The PDK used here is IHP SG13G2 with a modified .lib file: the timing, capacitance and power values were changed, while the .lef, .gds and wire RC files are unchanged. All results below are for the modified .lib, and differ from what the original PDK gives.

===== src/rtl/code_entry_tx_if.sv =====
// Code-entry request/response bundle between a host and code_entry_tx.
// Combinational wiring only: zero latency.
// No backpressure: start is only accepted while the sequencer reports idle.
interface code_entry_tx_if #(
    parameter int DIGITS = 2
) ();
    localparam int IW = $clog2(DIGITS + 2);

    logic                  start;
    logic [DIGITS*4-1:0]   code;
    logic                  abort;
    logic [3:0]            in_out;
    logic                  confirm_out;
    logic                  busy;
    logic                  done;
    logic [IW-1:0]         digit_idx;

    // Host side: issues requests and watches the digit stream.
    modport master (
        output start, code, abort,
        input  in_out, confirm_out, busy, done, digit_idx
    );

    // Sequencer side.
    modport slave (
        input  start, code, abort,
        output in_out, confirm_out, busy, done, digit_idx
    );
endinterface


===== src/rtl/code_entry_tx.sv =====
// Keypad code-entry sequencer: sends a captured code one nibble at a time with confirm strobes.
// Latency: first digit and confirm appear at the same edge that samples start (0 cycles).
// Backpressure: none; start is ignored while busy or in DONE. Optional checksum digit: CODE_ENTRY_TX_CHECKSUM_EN.
module code_entry_tx #(
    parameter int DIGITS = 2,
    parameter int HOLD   = 1,
    parameter int GAP    = 2
) (
    input logic            clock,
    input logic            reset,
    code_entry_tx_if.slave bus
);

`ifdef CODE_ENTRY_TX_CHECKSUM_EN
    localparam int NDIG = DIGITS + 1;
`else
    localparam int NDIG = DIGITS;
`endif
    localparam int IW   = $clog2(DIGITS + 2);
    localparam int SW   = NDIG * 4;
    localparam int CMAX = (HOLD > GAP) ? HOLD : GAP;
    localparam int CW   = (CMAX > 1) ? $clog2(CMAX) : 1;

    localparam logic [CW-1:0] HOLD_END = CW'(HOLD - 1);
    localparam logic [CW-1:0] GAP_END  = (GAP > 0) ? CW'(GAP - 1) : '0;
    localparam logic [IW-1:0] LAST_IDX = IW'(NDIG - 1);

    typedef enum logic [1:0] {
        ST_IDLE,
        ST_DRIVE,
        ST_GAP,
        ST_DONE
    } state_t;

    state_t         state_q, state_d;
    logic [SW-1:0]  sreg_q,  sreg_d;
    logic [CW-1:0]  cnt_q,   cnt_d;
    logic [IW-1:0]  idx_q,   idx_d;

    logic [SW-1:0]  load_val;
    logic           last_digit;
    logic [IW-1:0]  idx_inc;

`ifdef CODE_ENTRY_TX_CHECKSUM_EN
    logic [3:0]     csum;

    // Checksum digit is the XOR of every code nibble, appended after the last one.
    always_comb begin
        csum = '0;
        for (int i = 0; i < DIGITS; i++) begin
            csum = csum ^ bus.code[i*4 +: 4];
        end
    end

    assign load_val = {bus.code, csum};
`else
    assign load_val = bus.code;
`endif

    assign last_digit = (idx_q == LAST_IDX);
    // Index saturates on the last digit so it can never wrap.
    assign idx_inc    = last_digit ? idx_q : idx_q + IW'(1);

    // State, shift register, timing counter and digit index registers.
    always_ff @(posedge clock or negedge reset) begin
        if (!reset) begin
            state_q <= ST_IDLE;
            sreg_q  <= '0;
            cnt_q   <= '0;
            idx_q   <= '0;
        end else begin
            state_q <= state_d;
            sreg_q  <= sreg_d;
            cnt_q   <= cnt_d;
            idx_q   <= idx_d;
        end
    end

    // Next-state: walk each digit through HOLD drive cycles then GAP idle cycles.
    always_comb begin
        state_d = state_q;
        sreg_d  = sreg_q;
        cnt_d   = cnt_q;
        idx_d   = idx_q;

        case (state_q)
            ST_IDLE: begin
                if (bus.start) begin
                    state_d = ST_DRIVE;
                    sreg_d  = load_val;
                    cnt_d   = '0;
                    idx_d   = '0;
                end
            end

            ST_DRIVE: begin
                if (cnt_q == HOLD_END) begin
                    cnt_d = '0;
                    if (GAP > 0) begin
                        state_d = ST_GAP;
                    end else if (last_digit) begin
                        state_d = ST_DONE;
                        sreg_d  = '0;
                        idx_d   = '0;
                    end else begin
                        // Back-to-back digits: present the next one immediately.
                        state_d = ST_DRIVE;
                        sreg_d  = sreg_q << 4;
                        idx_d   = idx_inc;
                    end
                end else begin
                    cnt_d = cnt_q + CW'(1);
                end
            end

            ST_GAP: begin
                if (cnt_q == GAP_END) begin
                    cnt_d = '0;
                    if (last_digit) begin
                        state_d = ST_DONE;
                        sreg_d  = '0;
                        idx_d   = '0;
                    end else begin
                        state_d = ST_DRIVE;
                        sreg_d  = sreg_q << 4;
                        idx_d   = idx_inc;
                    end
                end else begin
                    cnt_d = cnt_q + CW'(1);
                end
            end

            ST_DONE: begin
                state_d = ST_IDLE;
                sreg_d  = '0;
                cnt_d   = '0;
                idx_d   = '0;
            end

            default: begin
                state_d = ST_IDLE;
                sreg_d  = '0;
                cnt_d   = '0;
                idx_d   = '0;
            end
        endcase

        // Abort wins over everything, including a start in the same cycle.
        if (bus.abort) begin
            state_d = ST_IDLE;
            sreg_d  = '0;
            cnt_d   = '0;
            idx_d   = '0;
        end
    end

    // Outputs decode registered state only, so they change exactly at clock edges.
    assign bus.busy        = (state_q == ST_DRIVE) || (state_q == ST_GAP);
    assign bus.confirm_out = (state_q == ST_DRIVE);
    assign bus.done        = (state_q == ST_DONE);
    assign bus.in_out      = bus.busy ? sreg_q[SW-1 -: 4] : 4'h0;
    assign bus.digit_idx   = idx_q;

endmodule


===== src/flat_wrapper.sv =====
// flat-port wrapper written by rule: the top's interface ports become plain ports
module code_entry_tx_flat 
#(
    parameter int DIGITS = 2,
    parameter int HOLD   = 1,
    parameter int GAP    = 2
)
  (clock, reset, bus_start, bus_code, bus_abort, bus_in_out, bus_confirm_out, bus_busy, bus_done, bus_digit_idx);
  code_entry_tx_if #(.DIGITS(DIGITS)) bus_i ();
  input logic clock;
  input logic reset;
  input wire logic [$bits(bus_i.start)-1:0] bus_start;
  input wire logic [$bits(bus_i.code)-1:0] bus_code;
  input wire logic [$bits(bus_i.abort)-1:0] bus_abort;
  output wire logic [$bits(bus_i.in_out)-1:0] bus_in_out;
  output wire logic [$bits(bus_i.confirm_out)-1:0] bus_confirm_out;
  output wire logic [$bits(bus_i.busy)-1:0] bus_busy;
  output wire logic [$bits(bus_i.done)-1:0] bus_done;
  output wire logic [$bits(bus_i.digit_idx)-1:0] bus_digit_idx;
  assign bus_i.start = bus_start;
  assign bus_i.code = bus_code;
  assign bus_i.abort = bus_abort;
  assign bus_in_out = bus_i.in_out;
  assign bus_confirm_out = bus_i.confirm_out;
  assign bus_busy = bus_i.busy;
  assign bus_done = bus_i.done;
  assign bus_digit_idx = bus_i.digit_idx;
  code_entry_tx #(.DIGITS(DIGITS), .HOLD(HOLD), .GAP(GAP)) u_core (.clock(clock), .reset(reset), .bus(bus_i));
endmodule

===== config.mk =====
export PLATFORM = ihp-sg13g2
export DESIGN_NAME = code_entry_tx_flat
export DESIGN_NICKNAME = d
export VERILOG_FILES = /design/src/rtl/code_entry_tx_if.sv /design/src/rtl/code_entry_tx.sv /design/src/flat_wrapper.sv
export SDC_FILE = /design/constraint.sdc
export NUM_CORES = 1
export LEC_CHECK = 0
export ABC_AREA = 1
export BUFFER_PORTS_ARGS = -buffer_cell sg13g2_buf_2
export CORE_AREA = 18 18 81 84
export CTS_CLUSTER_DIAMETER = 40
export DETAILED_ROUTE_END_ITERATION = 6
export DIE_AREA = 0 0 99 102
export LIB_FILES = /design/modified/sg13g2_stdcell_typ_1p20V_25C.lib
export PLACE_DENSITY = 0.61
export SLEW_MARGIN = 20
export SYNTH_ARGS = -nofsm -noshare
export SYNTH_HDL_FRONTEND = slang
export SYNTH_SLANG_ARGS = --single-unit

===== constraint.sdc =====
create_clock -name clock -period 1.5 [get_ports clock]
set_clock_uncertainty 0.05 [all_clocks]
set_input_delay 0.3 -clock clock [delete_from_list [all_inputs] [get_ports clock]]
set_output_delay 0.3 -clock clock [all_outputs]
set_load 0.005 [all_outputs]

===== ihp-sg13g2_excerpts/config.mk =====
# Some lines of ihp-sg13g2/config.mk
# A value set with ?= is a default, which the design's own settings replace.
export DONT_USE_CELLS += \
sg13g2_lgcp_1 \
sg13g2_sighold \
sg13g2_slgcp_1 \
sg13g2_dfrbp_2
export IO_PLACER_V ?= Metal2
export IO_PLACER_H ?= Metal3
export CORE_MARGIN ?= 17.5
export PLACE_DENSITY ?= 0.65
export MIN_ROUTING_LAYER    ?= Metal2
export MAX_ROUTING_LAYER    ?= Metal5

===== ihp-sg13g2_excerpts/tech.lef =====
# Some lines of ihp-sg13g2/lef/sg13g2_tech.lef
LAYER Metal1
  TYPE ROUTING ;
  DIRECTION HORIZONTAL ;
  PITCH 0.42 ;
  WIDTH 0.16 ;
END Metal1
LAYER Metal2
  TYPE ROUTING ;
  DIRECTION VERTICAL ;
  PITCH 0.48 ;
  WIDTH 0.20 ;
END Metal2
LAYER Metal3
  TYPE ROUTING ;
  DIRECTION HORIZONTAL ;
  PITCH 0.42 ;
  WIDTH 0.20 ;
END Metal3
LAYER Metal4
  TYPE ROUTING ;
  DIRECTION VERTICAL ;
  PITCH 0.48 ;
  WIDTH 0.20 ;
END Metal4
LAYER Metal5
  TYPE ROUTING ;
  DIRECTION HORIZONTAL ;
  PITCH 0.42 ;
  WIDTH 0.20 ;
END Metal5
# Some lines of ihp-sg13g2/lef/sg13g2_stdcell.lef
SITE CoreSite
  CLASS CORE ;
  SIZE 0.48 BY 3.78 ;
END CoreSite

===== ihp-sg13g2_excerpts/setRC.tcl =====
# Some lines of ihp-sg13g2/setRC.tcl
# Resistance in kohm and capacitance in pF, per um of wire. Final timing uses extracted values instead.
set_layer_rc -layer Metal2 -resistance 2.53519E-03 -capacitance 1.69121E-04
set_layer_rc -layer Metal3 -resistance 1.54329E-03 -capacitance 1.82832E-04
set_layer_rc -layer Metal4 -resistance 6.31424E-04 -capacitance 1.66454E-04
set_layer_rc -layer Metal5 -resistance 6.84051E-04 -capacitance 8.57431E-05
set_wire_rc -signal -resistance 2.07259E-03 -capacitance 1.73072E-04
set_wire_rc -clock -resistance 2.48603E-03 -capacitance 1.44812E-04

===== ihp-sg13g2_excerpts/modified/cells.lib =====
/* modified .lib (not the original values) */
/* An excerpt, not the whole library; the values are the modified ones that the flow read. It holds,
   for a selection of cell families, the type with the most instances after synthesis (run 1). Some
   cells of the worst setup path after synthesis (run 1) are included. Some of that path's arcs have
   their delay table, with only the index points near the path's slews and loads. Further tables are
   examples, with their first few index points only. Everything else is left out. */
/* /design/modified/sg13g2_stdcell_typ_1p20V_25C.lib (modified) */
library (sg13g2_stdcell_typ_1p20V_25C) {
  delay_model : table_lookup;
  capacitive_load_unit (1,pf);
  leakage_power_unit : "1pW";
  time_unit : "1ns";
  voltage_unit : "1V";
  input_threshold_pct_fall : 50;
  input_threshold_pct_rise : 50;
  nom_voltage : 1.2;
  output_threshold_pct_fall : 50;
  output_threshold_pct_rise : 50;
  slew_lower_threshold_pct_fall : 20;
  slew_lower_threshold_pct_rise : 20;
  slew_upper_threshold_pct_fall : 80;
  slew_upper_threshold_pct_rise : 80;
  power_lut_template (POWER_7x7ds1) {
    variable_1 : input_transition_time;
    variable_2 : total_output_net_capacitance;
  }
  lu_table_template (TIMING_DELAY_7x7ds1) {
    variable_1 : input_net_transition;
    variable_2 : total_output_net_capacitance;
  }
  power_lut_template (passive_POWER_7x1ds1) {
    variable_1 : input_transition_time;
  }
  cell (sg13g2_a21oi_1) {
    area : 9.072;
    cell_leakage_power : 267.876;
    pin (Y) {
      direction : "output";
      function : "!((A1*A2)+B1)";
      timing () {
        related_pin : "A1";
        timing_sense : negative_unate;
        timing_type : combinational;
        cell_rise (TIMING_DELAY_7x7ds1) {
          index_1 ("0.0186, 0.0966");
          index_2 ("0.001, 0.0234, 0.039");
          values ( \
            "0.032368, 0.123305, 0.185428", \
            "0.050127, 0.145702, 0.208117" \
          );
        }
      }
    }
    pin (A1) {
      direction : "input";
      capacitance : 0.0029235;
      rise_capacitance : 0.00289634;
      fall_capacitance : 0.00295066;
    }
    pin (A2) {
      direction : "input";
      capacitance : 0.00295801;
      rise_capacitance : 0.00300295;
      fall_capacitance : 0.00291307;
    }
    pin (B1) {
      direction : "input";
      capacitance : 0.00279194;
      rise_capacitance : 0.00286034;
      fall_capacitance : 0.00272356;
    }
  }
  cell (sg13g2_and2_1) {
    area : 9.072;
    cell_leakage_power : 166.508;
    pin (X) {
      direction : "output";
      function : "(A*B)";
      timing () {
        related_pin : "A";
        timing_sense : positive_unate;
        timing_type : combinational;
        cell_rise (TIMING_DELAY_7x7ds1) {
          index_1 ("0.0186, 0.0966, 0.174");
          index_2 ("0.001, 0.0234, 0.039");
          values ( \
            "0.0371266, 0.0756459, 0.10012", \
            "0.0551528, 0.0942172, 0.118648", \
            "0.0669822, 0.106509, 0.131067" \
          );
        }
      }
    }
    pin (A) {
      direction : "input";
      capacitance : 0.0031782;
      rise_capacitance : 0.00318046;
      fall_capacitance : 0.00317593;
    }
    pin (B) {
      direction : "input";
      capacitance : 0.00317015;
      rise_capacitance : 0.00323687;
      fall_capacitance : 0.00310343;
    }
  }
  cell (sg13g2_buf_4) {
    area : 14.5152;
    pin (X) {
      direction : "output";
      function : "A";
      timing () {
        related_pin : "A";
        timing_sense : positive_unate;
        timing_type : combinational;
        cell_rise (TIMING_DELAY_7x7ds1) {
          index_1 ("0.0186, 0.0966, 0.174");
          index_2 ("0.001, 0.0936");
          values ( \
            "0.0467694, 0.0966715", \
            "0.0742909, 0.124974", \
            "0.0937655, 0.14608" \
          );
        }
      }
    }
    pin (A) {
      direction : "input";
      capacitance : 0.00518301;
      rise_capacitance : 0.00540288;
      fall_capacitance : 0.00496315;
    }
  }
  cell (sg13g2_buf_8) {
    area : 23.5872;
    cell_leakage_power : 1316.11;
    pin (X) {
      direction : "output";
      function : "A";
      timing () {
        related_pin : "A";
        timing_sense : positive_unate;
        timing_type : combinational;
        cell_rise (TIMING_DELAY_7x7ds1) {
          index_1 ("0.0186, 0.0966, 0.174");
          index_2 ("0.001, 0.1872");
          values ( \
            "0.0368745, 0.0849493", \
            "0.0618278, 0.110679", \
            "0.0780622, 0.128209" \
          );
        }
      }
    }
    pin (A) {
      direction : "input";
      capacitance : 0.0119921;
      rise_capacitance : 0.0121924;
      fall_capacitance : 0.0117918;
    }
  }
  cell (sg13g2_dfrbpq_1) {
    area : 48.9888;
    cell_leakage_power : 1245.66;
    pin (Q) {
      direction : "output";
      function : "IQ";
      timing () {
        related_pin : "CLK";
        timing_sense : non_unate;
        timing_type : rising_edge;
        cell_rise (TIMING_DELAY_7x7ds1) {
          index_1 ("0.0186, 0.0966");
          index_2 ("0.001, 0.0234");
          values ( \
            "0.0984766, 0.13958", \
            "0.122146, 0.163612" \
          );
        }
      }
    }
    pin (CLK) {
      direction : "input";
      capacitance : 0.00409913;
      rise_capacitance : 0.00439464;
      fall_capacitance : 0.00375436;
      internal_power () {
        rise_power (passive_POWER_7x1ds1) {
          index_1 ("0.0186, 0.0966");
          values ( \
            "0.0129248, 0.0124728" \
          );
        }
      }
    }
    pin (D) {
      direction : "input";
      capacitance : 0.00210104;
      rise_capacitance : 0.0020861;
      fall_capacitance : 0.00211599;
    }
    pin (RESET_B) {
      direction : "input";
      capacitance : 0.00752826;
      rise_capacitance : 0.00754295;
      fall_capacitance : 0.007516;
    }
    ff (IQ,IQN) {
      clear : "RESET_B'";
      clocked_on : "CLK";
      next_state : "D";
    }
  }
  cell (sg13g2_inv_1) {
    area : 5.4432;
    cell_leakage_power : 151.838;
    pin (Y) {
      direction : "output";
      function : "!(A)";
      timing () {
        related_pin : "A";
        timing_sense : negative_unate;
        timing_type : combinational;
        cell_rise (TIMING_DELAY_7x7ds1) {
          index_1 ("0.0186, 0.0966");
          index_2 ("0.001, 0.0234");
          values ( \
            "0.0102824, 0.0424484", \
            "0.0199167, 0.0636895" \
          );
        }
      }
    }
    pin (A) {
      direction : "input";
      capacitance : 0.0041578;
      rise_capacitance : 0.00423284;
      fall_capacitance : 0.00408278;
    }
  }
  cell (sg13g2_nand2_1) {
    area : 7.2576;
    cell_leakage_power : 103.182;
    pin (Y) {
      direction : "output";
      function : "!(A*B)";
      timing () {
        related_pin : "A";
        timing_sense : negative_unate;
        timing_type : combinational;
        cell_fall (TIMING_DELAY_7x7ds1) {
          index_1 ("0.0186, 0.0966, 0.174");
          index_2 ("0.001, 0.0234");
          values ( \
            "0.022009, 0.0906237", \
            "0.0386398, 0.120887", \
            "0.0480141, 0.146875" \
          );
        }
      }
      timing () {
        related_pin : "B";
        timing_sense : negative_unate;
        timing_type : combinational;
        cell_rise (TIMING_DELAY_7x7ds1) {
          index_1 ("0.0186, 0.0966");
          index_2 ("0.001, 0.0234, 0.039");
          values ( \
            "0.0193297, 0.065873, 0.0974813", \
            "0.0381327, 0.0974353, 0.129949" \
          );
        }
      }
      internal_power () {
        related_pin : "B";
        rise_power (POWER_7x7ds1) {
          index_1 ("0.0186, 0.0966");
          index_2 ("0.001, 0.0234, 0.039");
          values ( \
            "0.00166879, 0.00179501, 0.0017739", \
            "0.00153828, 0.00167855, 0.001683" \
          );
        }
      }
    }
    pin (A) {
      direction : "input";
      capacitance : 0.00297251;
      rise_capacitance : 0.00301547;
      fall_capacitance : 0.00292955;
    }
    pin (B) {
      direction : "input";
      capacitance : 0.00306746;
      rise_capacitance : 0.00318891;
      fall_capacitance : 0.00294601;
    }
  }
  cell (sg13g2_nor2_2) {
    area : 10.8864;
    pin (Y) {
      direction : "output";
      function : "!(A+B)";
      timing () {
        related_pin : "B";
        timing_sense : negative_unate;
        timing_type : combinational;
        cell_rise (TIMING_DELAY_7x7ds1) {
          index_1 ("0.0186, 0.0966, 0.174");
          index_2 ("0.001, 0.0234");
          values ( \
            "0.021432, 0.0685289", \
            "0.0355936, 0.091937", \
            "0.0428807, 0.111513" \
          );
        }
      }
    }
    pin (A) {
      direction : "input";
      capacitance : 0.00678988;
      rise_capacitance : 0.00673639;
      fall_capacitance : 0.00684338;
    }
    pin (B) {
      direction : "input";
      capacitance : 0.00655705;
      rise_capacitance : 0.00672881;
      fall_capacitance : 0.00638529;
    }
  }
  cell (sg13g2_nor2b_1) {
    area : 9.072;
    cell_leakage_power : 147.192;
    pin (Y) {
      direction : "output";
      function : "!(A+!B_N)";
      internal_power () {
        related_pin : "B_N";
        rise_power (POWER_7x7ds1) {
          index_1 ("0.0186, 0.0966, 0.174");
          index_2 ("0.001, 0.0234, 0.039");
          values ( \
            "0.00624315, 0.00648248, 0.00646539", \
            "0.00610059, 0.00640693, 0.00654098", \
            "0.00605288, 0.00633424, 0.00634401" \
          );
        }
      }
    }
    pin (A) {
      direction : "input";
      capacitance : 0.00342047;
      rise_capacitance : 0.00350693;
      fall_capacitance : 0.00333401;
    }
    pin (B_N) {
      direction : "input";
      capacitance : 0.00265114;
      rise_capacitance : 0.00268647;
      fall_capacitance : 0.00261582;
    }
  }
  cell (sg13g2_o21ai_1) {
    area : 9.072;
    cell_leakage_power : 198.825;
    pin (Y) {
      direction : "output";
      function : "!((A1+A2)*B1)";
      timing () {
        related_pin : "A1";
        timing_sense : negative_unate;
        timing_type : combinational;
        cell_rise (TIMING_DELAY_7x7ds1) {
          index_1 ("0.0186, 0.0966");
          index_2 ("0.001, 0.0234, 0.039");
          values ( \
            "0.0387681, 0.129704, 0.191971", \
            "0.055302, 0.148499, 0.21093" \
          );
        }
      }
    }
    pin (A1) {
      direction : "input";
      capacitance : 0.00428187;
      rise_capacitance : 0.00439951;
      fall_capacitance : 0.00416423;
    }
    pin (A2) {
      direction : "input";
      capacitance : 0.00424256;
      rise_capacitance : 0.00447998;
      fall_capacitance : 0.00400515;
    }
    pin (B1) {
      direction : "input";
      capacitance : 0.00407623;
      rise_capacitance : 0.00419052;
      fall_capacitance : 0.00396194;
    }
  }
}

# results with the modified .lib
* Cells and area after synthesis (run 1), for the excerpt's cell types
** Cells by type
- nand2_1 :: count 35, area of all instances 254.0 um^2
- dfrbpq_1 :: count 13, area of all instances 636.9 um^2
- nor2b_1 :: count 7, area of all instances 63.5 um^2
- inv_1 :: count 7, area of all instances 38.1 um^2
- o21ai_1 :: count 6, area of all instances 54.4 um^2
- and2_1 :: count 4, area of all instances 36.3 um^2
- nor2_2 :: count 2, area of all instances 21.8 um^2
- buf_8 :: count 1, area of all instances 23.6 um^2
- buf_4 :: count 1, area of all instances 14.5 um^2
- a21oi_1 :: count 1, area of all instances 9.1 um^2
- other types (6) :: count 18, area of all instances 168.7 um^2
- total :: count 95, area of all instances 1320.9 um^2

* Cell delays on the worst setup path before layout (run 1)
Ideal clock, no wire load.
** Start of the path
- Path kind :: input -> register
- Arrival at the input port :: 0.3000 ns
** Arcs
- nor2_2 :: timing arc B -> Y, transitions fall -> rise, input transition 0.0000 ns, output load 0.0180 pF, arc delay 0.0522 ns
- buf_8 :: timing arc A -> X, transitions rise -> rise, input transition 0.0642 ns, output load 0.0336 pF, arc delay 0.0600 ns
- nand2_2 :: timing arc A -> Y, transitions rise -> fall, input transition 0.0212 ns, output load 0.0214 pF, arc delay 0.0537 ns
- nand3_1 :: timing arc C -> Y, transitions fall -> rise, input transition 0.0566 ns, output load 0.0054 pF, arc delay 0.0439 ns
- buf_4 :: timing arc A -> X, transitions rise -> rise, input transition 0.0355 ns, output load 0.0306 pF, arc delay 0.0688 ns
- nand2_1 :: timing arc A -> Y, transitions rise -> fall, input transition 0.0316 ns, output load 0.0030 pF, arc delay 0.0309 ns
- nand2_1 :: timing arc B -> Y, transitions fall -> rise, input transition 0.0235 ns, output load 0.0021 pF, arc delay 0.0228 ns
** End of the path
- Arrival :: 0.6323 ns
- Data required time :: 1.3778 ns
- Path slack :: 0.7455 ns

# results with the modified .lib
==> results of run 1 <==
-- critical path, cell delays in order (launching register included) --
cell	delay [ns]
dfrbpq_1	0.16
inv_1	0.04
nand2_1	0.02
nor2b_1	0.14
nor2b_1	0.04
buf_2	0.05
-- registers in the layout (all words and copies together), names as in the netlist --
name,cells
u_core.state_q,2
u_core.bus.digit_idx,2
u_core.sreg_q,8
u_core.cnt_q,1
-- worst min-delay path by stage --
| stage | startpoint | to | slack (ns) | cells past startpoint |
|---|---|---|---|---|
| floorplan | u_core.sreg_q[0] | u_core.sreg_q[0] | 0.12 | 2 |
| global placement | u_core.sreg_q[1] | u_core.sreg_q[1] | 0.13 | 2 |
| detailed placement | u_core.sreg_q[1] | u_core.sreg_q[1] | 0.13 | 2 |
| CTS | u_core.sreg_q[1] | u_core.sreg_q[1] | 0.14 | 2 |
| global route | u_core.sreg_q[4] | u_core.sreg_q[4] | 0.15 | 2 |
| finish | u_core.sreg_q[2] | u_core.sreg_q[2] | 0.14 | 2 |
-- cells by family after synthesis --
kind of cell	after synthesis	synth area share
flops	13	0.4821
simple gates	65	0.4052
compound gates	7	0.04808
buf+inv	10	0.06456
-- cell type report --
class                      instances  area [sq um]  area share
clock inverter                     1         5.443    0.003606
inverter                           7         38.10     0.02524
timing repair buffer              23         203.2      0.1346
sequential                        13         636.9      0.4219
clock buffer                       3         27.22     0.01803
multi-input combinational         72         598.8      0.3966
-- metrics by stage --
| step | hold slack [ns] | std cells |
|---|---|---|
| floorplan | 0.1215 | 95 |
| global placement | 0.1303 | 115 |
| detailed placement | 0.1310 | 115 |
| CTS | 0.1432 | 119 |
| global route | 0.1532 | 119 |
| finish | 0.1419 | 119 |
-- layer usage --
metal	vias to the layer above	part of all wire	GRT usage	wire length [microns]
Metal3	2	0.45	0.04757	1028
Metal4	0	0.00088	0	2
Metal1	354	-	-	-
Metal2	278	0.55	0.07851	1251
Metal5	-	0	0	0
-- cells in the mapped netlist, drive strengths merged --
library cell  count  area, sq um
nor2              8        65.32
a21oi             1        9.072
o21ai             6        54.43
and2              4        36.29
nand4             4        43.55
inv               7        38.10
dfrbpq           13        636.9
buf               3        47.17
nand2            38        286.7
nand3             3        27.22
nor2b             8        76.20
-- power by group through the flow --
stage | sequential (mW) | combinational [mW] | clock (mW)
CTS | 0.657 | 0.178 | 0.136
floorplan | 0.660 | 0.131 | 0
global placement | 0.666 | 0.175 | 0
global route | 0.661 | 0.196 | 0.150
detailed placement | 0.667 | 0.177 | 0
finish | 0.656 | 0.175 | 0.132
==> results.md, run 1 <==
- Tap Count: 0
- Slew @ Worst Pin: 0.2276 ns
- Register area share after synthesis: 0.4821
- R2R depth: 6
- Drt drc: 0
- Hold Path Class: reg -> reg
- Post-DP HPWL: about 1.9 mm
- Final Hold Fails: 0
- Row count: 17
- Setup ws final: 0.5796 ns
- Status: completed
- Share of cells above drive strength 1: 0.2437
- CP endpoint kind: output pin
- Post-Syn Area: about 1300 sq um
- Critical path startpoint category: flop
- FF-to-FF setup slack: 0.67 ns
- ANT cells: 0
- I/O Pins: 21
- Latest clock arrival within the worst-skew pair: 0.12 ns
- ANT nets after route: 0
- Rel. slew slack: 0.9092
- Clock sink count: 13
- Vias per cell: 5.328
- Clock-pin slew on the worst setup and hold paths: 0.06 ns
- Most common cell after layout, fill and taps aside: nand2_1
- Post-Synthesis Cells: 95
- LEAKAGE: 301.4 nW
- Power per cell area: 637.6 nW/um^2
- Final Cell Area: 1510 sq um
- Period utilization: 0.6136
- Count of cell types in the netlist: 16
- Total of cells resized after clock tree synthesis: 0
- P_int: 0.7480 mW
- Die height: between 100 and 150 microns
- Max frequency: about 1100 MHz
- Crit path DAT: 0.57 ns
- Combinational power share: 0.182
- CTS Hold Bufs: 0
- Final-stage net count: 132
- CP Max Fanout: 5
- Seq pwr share: 0.681
- Dpl ws: between 0.4 and 0.5 ns
- Final wirelength: approximately 2.3 mm
- CTS buffer count: 3
- Vias in the first global route: around 600
- Clock share of power: 0.137
- Maximum vdd ir drop: 5.400 mV
- Critical path destination: bus_in_out[0]
- First-pass GRT wire length: 3.456 mm
- Global route overflow: 0
- MaxCap Viol Count: 0
- Worst r2r dst: u_core.sreg_q[7]
- Via count: between 600 and 700
- Post-Syn Nets: 107
- Placeable Area: 4010 sq um
- Worst-case clock buffer depth: 2
- Sum Neg Setup Slack: 0 ns
- Die area: 10,100 sq um
- GPL Wtd Cong: 0.4719
- Final Core Density: 0.3765
- Fill cells: roughly 260
- Most frequent cells in the layout: 35 x nand2_1, 23 x buf_2, 13 x dfrbpq_1
- Min cycle time layout: 0.9204 ns
- Starting density of the core: 0.3294
- Largest net degree at the start of global routing: 9
- Switching share of power: 0.2226
- H-tree depth: 1
- Die X-Extent: 99 microns
- Total global-route track usage: 0.03077
- Synth warn: 1
- # setup viols final: 0
- Critical path startpoint: u_core.state_q[0]
- RSZ-0062 raised after global routing: no
- FF+latch count, synth: 13
- Post-CTS Setup Bufs: 0
- Root Buffer: buf_2
- Area Growth Syn to Fin: 14.29%
- Max-fanout violation count: 0
- Sw power: 0.2142 mW
- Critical path required time: 1.15 ns
- Max-slew violation count: 0
- Routed len/inst: 19.18 microns
- Setup CP Type: reg -> out
- Antenna violations before repair: 0
- Post-DP Area: 1477 sq um
- Worst r2r src: u_core.state_q[0]
- CTS tree: built
- First-pass DRT Iterations: 4
- Port Buffer Count: 20
- Power, Total: roughly 0.96 mW
- Syn_area_per_cell: 13.90 sq um
- DRT iter0 DRCs: 45
(Power assumes the default switching activity.)
==> inputs of run 2 (changes only) <==
Clock period 1.5 ns to 0.9 ns, I/O delays scaled along.
# results with the modified .lib
==> run 2 against run 1 <==
Against the previous run: non-clock buffer count is 1 higher; largest cell class unchanged; largest power group unchanged; die area stayed put; critical endpoint is now bus_in_out[3]; worst setup slack worse by 0.49 ns; critical path depth stayed put; register-to-register slack worse by 0.50 ns; worst hold slack worse by 0.0055 ns; via count is 1.6% lower; wire length is 1.8% lower; sequential share of layout area is 0.30 points lower; critical path type unchanged; combinational power is 69% higher.
==> results.md, run 2 (same netlist as run 1, synthesis figures left out) <==
- Status: completed
- MaxCap Viol Count: 0 (unchanged)
- CP Cell Sequence: inv_1 > nand2_1 > nor2b_1 > nor2b_1 > buf_2
- Maximum vdd ir drop: 4.170 mV (-23%)
- Final wirelength: 2.242 mm (-1.8%)
- Sum Neg Setup Slack: 0 ns (unchanged)
- Critical Path Slowest Stage Cell: dfrbpq_1
- Final-stage net count: 133 (+0.76%)
- Via count: 624 (-1.6%)
- LEAKAGE: 292.3 nW (-3.0%)
- Tap Count: 0 (unchanged)
- Min cycle time layout: roughly 0.8 ns
- First-pass GRT wire length: 3.592 mm (+3.9%)
- ANT nets after route: 0 (unchanged)
- Placeable Area: 4010 sq um (unchanged)
- Metal2 wire length: 1.192 mm (-4.7%)
- RSZ-0062 raised after global routing: no
- Routed len/inst: 18.68 microns (-2.6%)
- Final Core Density: 0.3792 (+0.002715)
- Antenna violations before repair: 0 (unchanged)
- H-tree depth: 1 (unchanged)
- Setup ws final: 0.08955 ns (-0.4901 ns)
- DRT iter0 DRCs: 52 (+16%)
- Max frequency: 1234 MHz
- Max-slew violation count: 0 (unchanged)
- Power, Total: 1.608 mW (+67%)
- Fill cells: 283 (+7.6%)
- First-pass DRT Iterations: 4 (unchanged)
- CP endpoint kind: output pin
- Latest clock arrival within the worst-skew pair: 0.12 ns (about the same)
- Post-DP HPWL: 1.858 mm (-0.20%)
- Largest reg by FF count: u_core.sreg_q
- Starting density of the core: 0.3294 (unchanged)
- Rel. slew slack: 0.9337 (+0.02450)
- Share of cells above drive strength 1: 0.2583 (+0.01464)
- Die X-Extent: 99 microns (unchanged)
- Critical path startpoint category: flop
- Most common cell after layout, fill and taps aside: nand2_1
- Final Hold Fails: 0 (unchanged)
- Slew @ Worst Pin: 0.1662 ns (-0.06144 ns)
- FF-to-FF setup slack: 0.17 ns (-0.50 ns)
- Buf/Inv on CP: 2 (unchanged)
- Port Buffer Count: 20 (unchanged)
- R2R depth: 6 (unchanged)
- Row count: 17 (unchanged)
- I/O Pins: 21 (unchanged)
- CTS Hold Bufs: 0 (unchanged)
- Die area: 10,100 sq um (unchanged)
- Worst path max stage delay: 0.17 ns (about the same)
- Vias in the first global route: 601 (+1.2%)
- WP depth: 5 (unchanged)
- # setup viols final: 0 (unchanged)
- Hold path depth: 4 (+2)
- Period utilization: 0.9005
- Drt drc: 0 (unchanged)
- ANT cells: 0 (unchanged)
- Power per cell area: 1057 nW/um^2 (+66%)
- CTS buffer count: 3 (unchanged)
- WL Metal3: 972 microns (-5.4%)
- Largest net degree at the start of global routing: 9 (unchanged)
- Critical path required time: 0.67 ns (-0.48 ns)
- Post-CTS Setup Bufs: 0 (unchanged)
- CP delay by family, top: simple AND/OR/NAND/NOR gates
- Most frequent cells in the layout: 35 x nand2_1, 25 x buf_2, 13 x dfrbpq_1
- Hold Path Class: in -> reg
- Max-fanout violation count: 0 (unchanged)
- CTS tree: built
- Metal4 WL: 77 microns (+3800%)
- Root Buffer: buf_2
- Area Growth Syn to Fin: 15.11%
- Worst-case clock buffer depth: 2 (unchanged)
- Clock-pin slew on the worst setup and hold paths: 0.07 ns (about the same)
- GPL Wtd Cong: 0.4795 (+1.6%)
- CP Max Fanout: 5 (unchanged)
- Dpl ws: 0.1261 ns (-0.3557 ns)
- Die height: 102 microns (unchanged)
- Most used cell, CP: nor2b_1
- Total of cells resized after clock tree synthesis: 0 (unchanged)
- Global route overflow: 0 (unchanged)
- Setup CP Type: reg -> out
- Vias per cell: 5.200 (-2.4%)
- Crit path DAT: 0.58 ns (about the same)
- Max reg flops: 8 (unchanged)
- Total global-route track usage: 0.03317 (+0.002399)
- Clock sink count: 13 (unchanged)
==> run 2: area by class of cell <==
type	count	area [sq um]	area share
clock buffer	3	27.22	0.01790
clock inverter	1	5.443	0.003580
inverter	7	38.10	0.02506
multi-input combinational	72	598.8	0.3938
sequential	13	636.9	0.4189
timing repair buffer	24	214.1	0.1408
==> run 2: path summary, 6_finish.rpt <==
check,from,to
max in group asynchronous,reset,u_core.sreg_q[4]
hold reg to reg,u_core.sreg_q[4],u_core.sreg_q[4]
min in group asynchronous,reset,u_core.bus.digit_idx[0]
setup / recovery,u_core.state_q[0],bus_in_out[3]
setup reg to reg,u_core.state_q[1],u_core.bus.digit_idx[1]
hold / removal,bus_abort,u_core.state_q[0]
==> run 2: where the power goes <==
group          internal, mW  total [mW]  switching [mW]
clock network        0.0678       0.220           0.152
registers              1.05        1.09          0.0405
logic                 0.131       0.295           0.165
total                  1.25        1.61           0.357
==> run 2: per-stage QoR <==
step	hold WS, ns	std cells	instance area [sq um]
floorplan	0.1215	95	1321
global placement	0.1313	116	1488
detailed placement	0.1314	116	1488
CTS	0.1323	120	1520
global route	0.1391	120	1520
finish	0.1364	120	1520
==> run 2: worst reg2reg max path, delay by kind of cell (launching register included) <==
kind,cells,stage delay (ns)
buf+inv,1,0.10
flops,1,0.17
simple gates,5,0.35
==> run 2: metal layers <==
layer | up-vias | track usage | share of wire
Metal5 | - | 0 | 0
Metal4 | 0 | 0 | 0.034
Metal3 | 15 | 0.04719 | 0.43
Metal2 | 254 | 0.08980 | 0.53
Metal1 | 355 | - | -
==> inputs of run 3 (changes only) <==
==> constraint.sdc (replaced) <==
create_clock -name clock -period 0.9 [get_ports clock]
set_clock_uncertainty 0.05 [all_clocks]
set_input_delay 0.045 -clock clock [delete_from_list [all_inputs] [get_ports clock]]
set_output_delay 0.045 -clock clock [all_outputs]
set_load 0.005 [all_outputs]
# results with the modified .lib
==> run 3 against run 2 <==
Against the previous run: power shrank 0.28%; combinational power barely moved; sequential share of layout area increased by 0.10 points; flip-flop and latch count did not move; first-iteration DRC count is 50% lower; sequential power is essentially flat; largest cell class unchanged.
==> results.md, run 3 (same netlist as run 1, synthesis figures left out) <==
- Status: completed
- Power per cell area: 1057 nW/um^2 (about the same)
- Row count: 17 (unchanged)
- Root Buffer: buf_2
- Hold endpoint: u_core.state_q[0]
- Post-DP HPWL: 1.862 mm (+0.19%)
- Antenna violations before repair: 0 (unchanged)
- Placeable Area: 4010 sq um (unchanged)
- Max-fanout violation count: 0 (unchanged)
- CTS tree: built
- RSZ-0062 raised after global routing: no
- CTS Hold Bufs: 0 (unchanged)
- Die height: 102 microns (unchanged)
- Crit path DAT: 0.73 ns (+0.15 ns)
- GPL Wtd Cong: 0.4694 (-2.1%)
- Total of cells resized after clock tree synthesis: 0 (unchanged)
- Clock sink count: 13 (unchanged)
- Sum Neg Setup Slack: 0 ns (unchanged)
- CP Cell Sequence: nor2_2 > nand2_2 > nand3_1 > buf_1 > nand2_1 > nand2_1
- Drt drc: 0 (unchanged)
- Largest reg by FF count: u_core.sreg_q
- Final wirelength: 2.279 mm (+1.7%)
- I/O Pins: 21 (unchanged)
- Hold Path Class: in -> reg
- Most common cell after layout, fill and taps aside: nand2_1
- Vias in the first global route: 689 (+15%)
- Share of cells above drive strength 1: 0.2417 (-0.01667)
- Global route overflow: 0 (unchanged)
- Hold path depth: 4 (unchanged)
- First-pass DRT Iterations: 4 (unchanged)
- Starting density of the core: 0.3294 (unchanged)
- Min cycle time layout: 0.7284 ns (-0.08201 ns)
- Area Growth Syn to Fin: 14.84%
- Routed len/inst: 18.99 microns (+1.7%)
- Post-DP Area: 1484 sq um (-0.24%)
- Worst path max stage delay: 0.19 ns (+0.02 ns)
- CP Max Fanout: 8 (+3)
- Latest clock arrival within the worst-skew pair: 0.12 ns (about the same)
- Die X-Extent: 99 microns (unchanged)
- Maximum vdd ir drop: 5.303 mV (+27%)
- FF-to-FF setup slack: 0.17 ns (about the same)
- CTS buffer count: 3 (unchanged)
- Period utilization: 0.8094 (-0.09113)
- Clock-pin slew on the worst setup and hold paths: 0.06 ns (about the same)
- Total global-route track usage: 0.03421 (+0.001043)
- Critical path startpoint category: flop
- ANT nets after route: 0 (unchanged)
- Tap Count: 0 (unchanged)
- Max-slew violation count: 0 (unchanged)
- Buf/Inv on CP: 1 (-1)
- Final-stage net count: 133 (unchanged)
- Most frequent cells in the layout: 35 x nand2_1, 23 x buf_2, 13 x dfrbpq_1
- Via count: 619 (-0.80%)
- Slew @ Worst Pin: 0.2065 ns (+0.04036 ns)
- Vias per cell: 5.158 (-0.80%)
- Rel. slew slack: 0.9176 (-0.01610)
- Most used cell, CP: nand2_1
- # setup viols final: 0 (unchanged)
- Post-CTS Setup Bufs: 0 (unchanged)
- Worst r2r src: u_core.state_q[1]
- R2R depth: 6 (unchanged)
- Max reg flops: 8 (unchanged)
- Hold Startpoint: bus_abort
- CP endpoint kind: flop
- Worst r2r dst: u_core.sreg_q[4]
- Largest net degree at the start of global routing: 9 (unchanged)
- H-tree depth: 1 (unchanged)
- Final Hold Fails: 0 (unchanged)
- Dpl ws: 0.1731 ns (+0.04701 ns)
- MaxCap Viol Count: 0 (unchanged)
- DRT iter0 DRCs: 26 (-50%)
- Worst-case clock buffer depth: 2 (unchanged)
- Critical path required time: 0.90 ns (+0.23 ns)
- Final Cell Area: 1517 sq um (-0.24%)
- Setup CP Type: reg -> reg
- Port Buffer Count: 20 (unchanged)
- Hold WS: 0.007652 ns (-0.1287 ns)
- ANT cells: 0 (unchanged)
- CP delay by family, top: simple AND/OR/NAND/NOR gates
- LEAKAGE: 294.2 nW (+0.66%)
- Setup ws final: 0.1716 ns (+0.08201 ns)
- Die area: 10,100 sq um (unchanged)
- Max frequency: 1373 MHz (+11%)
- Critical Path Slowest Stage Cell: nand3_1
- First-pass GRT wire length: 3.765 mm (+4.8%)
run 3: changes by cell type in the layout (fill, tap and decap cells not counted):
cell	previous run	this run
buf_1	2	4
buf_2	25	23
run 3: power by group:
part	total [mW]	internal [mW]	switching (mW)
combinational	0.293	0.128	0.165
sequential	1.09	1.05	0.0398
clock	0.218	0.0677	0.150
total	1.60	1.25	0.355
run 3: layer usage:
metal	vias to the layer above	global-route usage	wire length [microns]
Metal1	355	-	-
Metal2	256	0.09121	1305
Metal3	8	0.04980	949
Metal4	0	0	24
Metal5	-	0	0
run 3: layout make-up:
type | count | area, sq um
fill | 279 | 2493
sequential | 13 | 636.9
clock buffer | 3 | 27.22
timing repair buffer | 24 | 210.5
inverter | 7 | 38.10
clock inverter | 1 | 5.443
multi-input combinational | 72 | 598.8
run 3: tightest hold or removal path: stages:
cell     delay [ns]
buf_2          0.05
nor2_2         0.03
inv_1          0.02
a21oi_1        0.03
run 3: worst max path at each step:
| stage | startpoint | to | slack, ns | cells after the start |
|---|---|---|---|---|
| floorplan | u_core.state_q[1] | u_core.bus.digit_idx[0] | 0.30 | 7 |
| global placement | u_core.state_q[0] | u_core.sreg_q[5] | 0.20 | 6 |
| detailed placement | u_core.state_q[1] | u_core.sreg_q[4] | 0.17 | 6 |
| CTS | u_core.state_q[1] | u_core.sreg_q[4] | 0.16 | 6 |
| global route | u_core.state_q[1] | u_core.sreg_q[7] | 0.09 | 6 |
| finish | u_core.state_q[1] | u_core.sreg_q[4] | 0.17 | 6 |
run 3: stage by stage:
step | total power [mW] | std cells | util
after floorplan | 1.318 | 95 | -
after global placement | 1.404 | 116 | 0.3701
after detailed placement | 1.406 | 116 | 0.3701
after CTS | 1.620 | 120 | 0.3783
after global routing | 1.691 | 120 | 0.3783
final | 1.603 | 120 | 0.3783
